<file path="src/rtl/sd_spi_pkg.sv">
// Shared constants and state encoding for the SD-card SPI read path.
package sd_spi_pkg;

  localparam logic [7:0] CMD17_INDEX   = 8'h51;
  localparam logic [7:0] CMD_CRC_DUMMY = 8'hFF;
  localparam logic [7:0] START_TOKEN   = 8'hFE;
  localparam int         SECTOR_WORDS  = 256;
  localparam int         CMD_BITS      = 48;
  localparam int         DATA_BITS     = SECTOR_WORDS * 16;
  localparam int         CRC_BITS      = 16;

  typedef enum logic [3:0] {
    ST_IDLE,
    ST_SEND_CMD,
    ST_WAIT_R1,
    ST_RECV_R1,
    ST_WAIT_TOKEN,
    ST_RECV_DATA,
    ST_RECV_CRC,
    ST_TAIL,
    ST_ERR
  } rd_state_t;

endpackage

</file>
<file path="src/rtl/sd_spi_read_if.sv">
// Request, card-pin and data-stream signals of the single-block read engine.
interface sd_spi_read_if;
  logic        sd_spi_miso;
  logic        rd_sd_cs;
  logic        rd_sd_mosi;
  logic        rd_start_en;
  logic [31:0] rd_sec_addr;
  logic        rd_busy;
  logic        rd_en;
  logic [15:0] rd_data;
  logic        rd_err;

  modport master (
    output sd_spi_miso, rd_start_en, rd_sec_addr,
    input  rd_sd_cs, rd_sd_mosi, rd_busy, rd_en, rd_data, rd_err
  );

  modport slave (
    input  sd_spi_miso, rd_start_en, rd_sec_addr,
    output rd_sd_cs, rd_sd_mosi, rd_busy, rd_en, rd_data, rd_err
  );
endinterface

</file>
<file path="src/rtl/sd_spi_shift_rx.sv">
// MSB-first 16-bit receive shifter; word/word_done show the value including the bit being shifted now.
module sd_spi_shift_rx (
  input  logic        clk_sd,
  input  logic        reset_n,
  input  logic        clear,
  input  logic        shift_en,
  input  logic        din,
  output logic [15:0] word,
  output logic        word_done
);

  logic [15:0] shift_reg;
  logic [3:0]  count_reg;

  always_ff @(posedge clk_sd or negedge reset_n) begin
    if (!reset_n) begin
      shift_reg <= '0;
      count_reg <= '0;
    end else if (clear) begin
      shift_reg <= '0;
      count_reg <= '0;
    end else if (shift_en) begin
      shift_reg <= word;
      count_reg <= count_reg + 4'd1;
    end
  end

  assign word      = {shift_reg[14:0], din};
  assign word_done = shift_en & ~clear & (count_reg == 4'd15);

endmodule

</file>
<file path="src/rtl/sd_spi_read.sv">
// CMD17 single-sector read: sends the command, checks R1, waits for the start
// token and streams 256 big-endian words, then releases CS for the tail clocks.
module sd_spi_read
  import sd_spi_pkg::*;
#(
  parameter int RESP_TIMEOUT  = 255,
  parameter int TOKEN_TIMEOUT = 250000,
  parameter int TAIL_CLKS     = 8
) (
  input  logic         clk_sd,
  input  logic         reset_n,
  sd_spi_read_if.slave bus
);

  localparam logic [17:0] RESP_LIMIT  = 18'(RESP_TIMEOUT - 1);
  localparam logic [17:0] TOKEN_LIMIT = 18'(TOKEN_TIMEOUT - 1);
  localparam logic [12:0] CMD_LAST    = 13'(CMD_BITS - 1);
  localparam logic [12:0] DATA_LAST   = 13'(DATA_BITS - 1);
  localparam logic [12:0] CRC_LAST    = 13'(CRC_BITS - 1);
  localparam logic [12:0] TAIL_LAST   = 13'(TAIL_CLKS - 1);

  rd_state_t   state_reg, state_next;
  logic [12:0] bit_cnt_reg, bit_cnt_next;
  logic [17:0] tmo_reg, tmo_next;
  logic [47:0] cmd_reg, cmd_next;
  logic        rd_en_reg, rd_en_next;
  logic [15:0] rd_data_reg, rd_data_next;
  logic        start_prev_reg;
  logic        start;
  logic        rx_clear, rx_shift, rx_done;
  logic [15:0] rx_word;

  assign start = bus.rd_start_en & ~start_prev_reg;

  sd_spi_shift_rx u_rx (
    .clk_sd    (clk_sd),
    .reset_n   (reset_n),
    .clear     (rx_clear),
    .shift_en  (rx_shift),
    .din       (bus.sd_spi_miso),
    .word      (rx_word),
    .word_done (rx_done)
  );

  always_ff @(posedge clk_sd or negedge reset_n) begin
    if (!reset_n) begin
      state_reg      <= ST_IDLE;
      bit_cnt_reg    <= '0;
      tmo_reg        <= '0;
      cmd_reg        <= '1;
      rd_en_reg      <= 1'b0;
      rd_data_reg    <= '0;
      start_prev_reg <= 1'b0;
    end else begin
      state_reg      <= state_next;
      bit_cnt_reg    <= bit_cnt_next;
      tmo_reg        <= tmo_next;
      cmd_reg        <= cmd_next;
      rd_en_reg      <= rd_en_next;
      rd_data_reg    <= rd_data_next;
      start_prev_reg <= bus.rd_start_en;
    end
  end

  always_comb begin
    state_next   = state_reg;
    bit_cnt_next = bit_cnt_reg + 13'd1;
    tmo_next     = (tmo_reg == '1) ? tmo_reg : tmo_reg + 18'd1;
    cmd_next     = cmd_reg;
    rd_en_next   = 1'b0;
    rd_data_next = rd_data_reg;
    rx_clear     = 1'b1;
    rx_shift     = 1'b0;

    case (state_reg)
      ST_IDLE: begin
        if (start) begin
          state_next = ST_SEND_CMD;
          cmd_next   = {CMD17_INDEX, bus.rd_sec_addr, CMD_CRC_DUMMY};
        end
      end
      ST_SEND_CMD: begin
        cmd_next = {cmd_reg[46:0], 1'b1};
        if (bit_cnt_reg == CMD_LAST) state_next = ST_WAIT_R1;
      end
      ST_WAIT_R1: begin
        // The first low bit on MISO is already R1 bit 7, so capture it here.
        rx_clear = 1'b0;
        if (!bus.sd_spi_miso) begin
          rx_shift   = 1'b1;
          state_next = ST_RECV_R1;
        end else if (tmo_reg == RESP_LIMIT) begin
          state_next = ST_ERR;
        end
      end
      ST_RECV_R1: begin
        rx_clear = 1'b0;
        rx_shift = 1'b1;
        if (bit_cnt_reg == 13'd6)
          state_next = (rx_word[7:0] == 8'h00) ? ST_WAIT_TOKEN : ST_ERR;
      end
      ST_WAIT_TOKEN: begin
        if (bus.sd_spi_miso == START_TOKEN[0]) state_next = ST_RECV_DATA;
        else if (tmo_reg == TOKEN_LIMIT)        state_next = ST_ERR;
      end
      ST_RECV_DATA: begin
        rx_clear = 1'b0;
        rx_shift = 1'b1;
        if (rx_done) begin
          rd_en_next   = 1'b1;
          rd_data_next = rx_word;
        end
        if (bit_cnt_reg == DATA_LAST) state_next = ST_RECV_CRC;
      end
      ST_RECV_CRC: if (bit_cnt_reg == CRC_LAST)  state_next = ST_TAIL;
      ST_TAIL:     if (bit_cnt_reg == TAIL_LAST) state_next = ST_IDLE;
      ST_ERR:      state_next = ST_TAIL;
      default:     state_next = ST_IDLE;
    endcase

    // Both counters are per-state: every transition restarts them.
    if (state_next != state_reg) begin
      bit_cnt_next = '0;
      tmo_next     = '0;
    end
  end

  assign bus.rd_busy    = (state_reg != ST_IDLE);
  assign bus.rd_sd_cs   = state_reg inside {ST_IDLE, ST_TAIL, ST_ERR};
  assign bus.rd_sd_mosi = (state_reg == ST_SEND_CMD) ? cmd_reg[47] : 1'b1;
  assign bus.rd_err     = (state_reg == ST_ERR);
  assign bus.rd_en      = rd_en_reg;
  assign bus.rd_data    = rd_data_reg;

endmodule

</file>
<file path="src/flat_wrapper.sv">
// flat-port wrapper written by rule: the top's interface ports become plain ports
module sd_spi_read_flat import sd_spi_pkg::*;
#(
  parameter int RESP_TIMEOUT  = 255,
  parameter int TOKEN_TIMEOUT = 250000,
  parameter int TAIL_CLKS     = 8
)
  (clk_sd, reset_n, bus_sd_spi_miso, bus_rd_start_en, bus_rd_sec_addr, bus_rd_sd_cs, bus_rd_sd_mosi, bus_rd_busy, bus_rd_en, bus_rd_data, bus_rd_err);
  sd_spi_read_if bus_i ();
  input  logic clk_sd;
  input  logic reset_n;
  input wire logic [$bits(bus_i.sd_spi_miso)-1:0] bus_sd_spi_miso;
  input wire logic [$bits(bus_i.rd_start_en)-1:0] bus_rd_start_en;
  input wire logic [$bits(bus_i.rd_sec_addr)-1:0] bus_rd_sec_addr;
  output wire logic [$bits(bus_i.rd_sd_cs)-1:0] bus_rd_sd_cs;
  output wire logic [$bits(bus_i.rd_sd_mosi)-1:0] bus_rd_sd_mosi;
  output wire logic [$bits(bus_i.rd_busy)-1:0] bus_rd_busy;
  output wire logic [$bits(bus_i.rd_en)-1:0] bus_rd_en;
  output wire logic [$bits(bus_i.rd_data)-1:0] bus_rd_data;
  output wire logic [$bits(bus_i.rd_err)-1:0] bus_rd_err;
  assign bus_i.sd_spi_miso = bus_sd_spi_miso;
  assign bus_i.rd_start_en = bus_rd_start_en;
  assign bus_i.rd_sec_addr = bus_rd_sec_addr;
  assign bus_rd_sd_cs = bus_i.rd_sd_cs;
  assign bus_rd_sd_mosi = bus_i.rd_sd_mosi;
  assign bus_rd_busy = bus_i.rd_busy;
  assign bus_rd_en = bus_i.rd_en;
  assign bus_rd_data = bus_i.rd_data;
  assign bus_rd_err = bus_i.rd_err;
  sd_spi_read #(.RESP_TIMEOUT(RESP_TIMEOUT), .TOKEN_TIMEOUT(TOKEN_TIMEOUT), .TAIL_CLKS(TAIL_CLKS)) u_core (.clk_sd(clk_sd), .reset_n(reset_n), .bus(bus_i));
endmodule
</file>
<file path="config.mk">
export PLATFORM = asap7
export DESIGN_NAME = sd_spi_read_flat
export DESIGN_NICKNAME = d
export VERILOG_FILES = /design/src/rtl/sd_spi_pkg.sv /design/src/rtl/sd_spi_read_if.sv /design/src/rtl/sd_spi_shift_rx.sv /design/src/rtl/sd_spi_read.sv /design/src/flat_wrapper.sv
export SDC_FILE = /design/constraint.sdc
export NUM_CORES = 1
export LEC_CHECK = 0
export BUFFER_PORTS_ARGS = -buffer_cell BUFx2_ASAP7_75t_R
export CORE_ASPECT_RATIO = 0.7
export CORE_MARGIN = 1
export CORE_UTILIZATION = 35
export CORNER = BC
export DETAILED_ROUTE_END_ITERATION = 16
export PLACE_DENSITY = 0.53
export SETUP_SLACK_MARGIN = 10.0
export SLEW_MARGIN = 10
export SYNTH_ARGS = -nofsm -noshare
export SYNTH_HDL_FRONTEND = slang
export SYNTH_SLANG_ARGS = --single-unit
</file>
<file path="constraint.sdc">
# times in ps, capacitances in fF
create_clock -name clk_sd -period 400 [get_ports clk_sd]
set_clock_uncertainty 10 [all_clocks]
set_input_delay 0 -clock clk_sd [delete_from_list [all_inputs] [get_ports clk_sd]]
set_output_delay 0 -clock clk_sd [all_outputs]
set_load 2 [all_outputs]
</file>
==> summary.md <==
| Metric | Value |
|---|---|
| Outcome | completed |
| DRT Wirelength | 1.59 mm |
| Die width | 20.4 um |
| Starting DRT DRC Count | 142 |
| Commonest non-fill, non-tap cell in the layout | BUFx2 |
| Cell chain of the critical path | OR4x1 -> OR5x1 -> AO32x1 -> OR3x1 -> OA31x2 -> OR4x2 -> BUFx3 -> AOI211x1 |
| RSZ-0062 raised after global routing | false |
| H-tree depth | 3 |
| CTS clk-pin slew, worst paths | 26 ps |
| Area of the multi-input gates | 35.9 um2 |
| Seq/Total Area, Yosys | 0.512 |
| Final Hold Viols | 0 |
| Via count | 5987 |
| Area delta synth->final | 27.8% |
| Highest routed metal layer | M5 |
| PnR Total Power | 1.64 mW |
| DRT M2 WL | 700 um |
| Dpl cells | 763 |
| Diode count | 0 |
| Share of cells above drive strength 1 | 0.376 |
| Die height | 14.9 um |
| Worst path slowest cell | DFFASRHQNx1 |
| Filler cell count | 1192 |
| Leakage | 51.9 nW |
| Vias in the first global route | 5663 |
| Final setup TNS | 0 ps |
| Final setup viols | 0 |
| Layout Nets | 861 |
| CTS Root Cell | BUFx4 |
| Maximum clock insertion buffer count | 2 |
| Worst setup path class | register to register |
| R2r endpoint | u_core.tmo_reg[10]$_DFFE_PN0P_ |
| Max Cap Viol | 0 |
| Drc violations | 0 |
| TritonCTS clock tree | built |
| Initial Utilization | 0.356 |
| Final Cycle Share | 0.896 |
| Clock sinks | 112 |
| Achievable Freq | 2.79 GHz |
| R2R Path Start | u_core.bit_cnt_reg[0]$_DFF_PN0_ |
| Tot GR Track Use | 0.0660 |
| First-pass GRT wire length | 2.67 mm |
| Register area | 42.5 um2 |
| Hold Crit Class | input pin to async pin |
| Final ANT Viol Nets | 0 |
| Routed wl M4 | 98 um |
| Ports | 57 |
| Largest net degree at the start of global routing | 70 |
| Number of CTS-inserted buffers | 9 |
| FF-to-FF path depth | 8 |
| Worst R2R Setup Slack | 41 ps |
| CP Max Fanout | 12 |
| CP arrival | 387 ps |
| Placer Congestion | 0.560 |
| Post-Place Worst Slack | 51.0 ps |
| Final setup margin | 41.4 ps |
| Yosys reg bits | 112 |
| I/O Buffers | 56 |
| Core Footprint | 233 um2 |
| Worst Path Required | 428 ps |
| Die Area | 303 um2 |
| Main flop type after synthesis | DFFASRHQNx1 |
| Synthesized instance count | 526 |
| Type of origin of the critical path | register |
| Layout Utilization | 0.455 |
| First-pass DRT Iterations | 4 |
| Max FFs per register | 40 |
| Synth unique cells | 30 |
| Worst VDD drop | 4050 uV |
| Detailed Place HPWL | 1.02 mm |
| Min Tclk post-route | 359 ps |
| Yosys warnings | 1 |
| Commonest non-fill, non-tap cells in the layout | BUFx2 (200), DFFASRHQNx1 (112), TIEHIx1 (112) |
| PD cells | 15500 mW/mm2 |
| Worst-margin pin slew | 218 ps |
| Mean Syn Cell Area | 0.158 um2 |
| Async S/R FF share, synth | 1.00 |
| Post-CTS setup repair buffer count | 0 |
| Floorplan row count | 47 |
| Non-filler instance count after layout | 924 |
| Max-slew violations | 0 |
| Grt total ovfl | 0 |
| Wire per inst | 1.73 um |
| Top cells by area, synth | DFFASRHQNx1 (51%), NAND2x1 (6.3%), AOI21x1 (5.3%) |
| Vias per cell | 6.48 |
| Clock Latency Late Sink | 52 ps |
| M3 WL | 756 um |
| Mapped Area | 82.9 um2 |
| Yosys top cell by area | DFFASRHQNx1 |
| Max incr delay on CP | 60 ps |
| Worst setup EP type | register |
| Slew HR | 0.318 |
| Yosys top cell area share | 0.512 |
stage by stage:
step | hold WS (ps) | instance area (um2)
global route | 6.71 | 106
detailed placement | -6.00 | 92.8
finish | 5.53 | 106
floorplan | -35.8 | 87.7
global placement | -6.35 | 92.8
CTS | 6.39 | 106
synth_stat cells, types with 10 or more instances:
master,number
XNOR2x2,16
AO21x1,10
OA21x2,21
NOR2x1,36
INVx1,41
OR3x1,25
OAI22x1,14
BUFx2,28
OA211x2,32
AOI21x1,38
NAND2x1,60
AND3x1,14
DFFASRHQNx1,112
OAI21x1,16
OR4x1,12
power by group:
| group | internal [mW] | switching, mW |
|---|---|---|
| clock | 0.0727 | 0.162 |
| combinational | 0.387 | 0.441 |
| sequential | 0.473 | 0.101 |
cells by family after synthesis:
| group | synth area share |
|---|---|
| AND/OR/NAND/NOR | 0.202 |
| AO/OA/AOI/OAI | 0.201 |
| flip-flops | 0.512 |
| buffers and inverters | 0.0540 |
| XOR/XNOR | 0.0310 |
| other | 0.000528 |
worst max-delay path: cells and delay by family (launching register included):
kind / cells / cell delay, ps
flip-flops: 1 / 60
AND/OR/NAND/NOR: 4 / 173
buffers and inverters: 1 / 31
AO/OA/AOI/OAI: 3 / 63
final cells by class:
type	count	area share
clock buffer	9	0.00867
sequential	112	0.401
tap	94	0.0259
tie	112	0.0462
clock inverter	7	0.0157
inverter	41	0.0169
timing repair buffer	210	0.147
multi-input combinational	339	0.339
worst max-delay path by stage:
stage	startpoint	endpoint	slack [ps]	cells past startpoint
2_1_floorplan	u_core.bit_cnt_reg[0]$_DFF_PN0_	u_core.bit_cnt_reg[1]$_DFF_PN0_	93	9
3_3_place_gp	u_core.bit_cnt_reg[0]$_DFF_PN0_	u_core.tmo_reg[10]$_DFFE_PN0P_	55	8
3_5_place_dp	u_core.bit_cnt_reg[0]$_DFF_PN0_	u_core.bit_cnt_reg[2]$_DFF_PN0_	51	8
4_1_cts	u_core.bit_cnt_reg[0]$_DFF_PN0_	u_core.tmo_reg[10]$_DFFE_PN0P_	45	8
5_1_grt	u_core.bit_cnt_reg[0]$_DFF_PN0_	u_core.tmo_reg[10]$_DFFE_PN0P_	33	8
6_report	u_core.bit_cnt_reg[0]$_DFF_PN0_	u_core.tmo_reg[10]$_DFFE_PN0P_	41	8
timing repair:
action	4_1_cts	5_1_grt
endpoints found under the hold margin	104	0
resized for setup	0	0
hold buffers	145	0
per-layer routing:
metal / vias to the layer above / global-route usage
M4: 42 / 0.0177
M6: 0 / 0
M3: 255 / 0.125
M7: - / 0
M1: 2304 / -
M5: 0 / 0.0153
M2: 3386 / 0.166
Power figures use the tool's default switching activity.
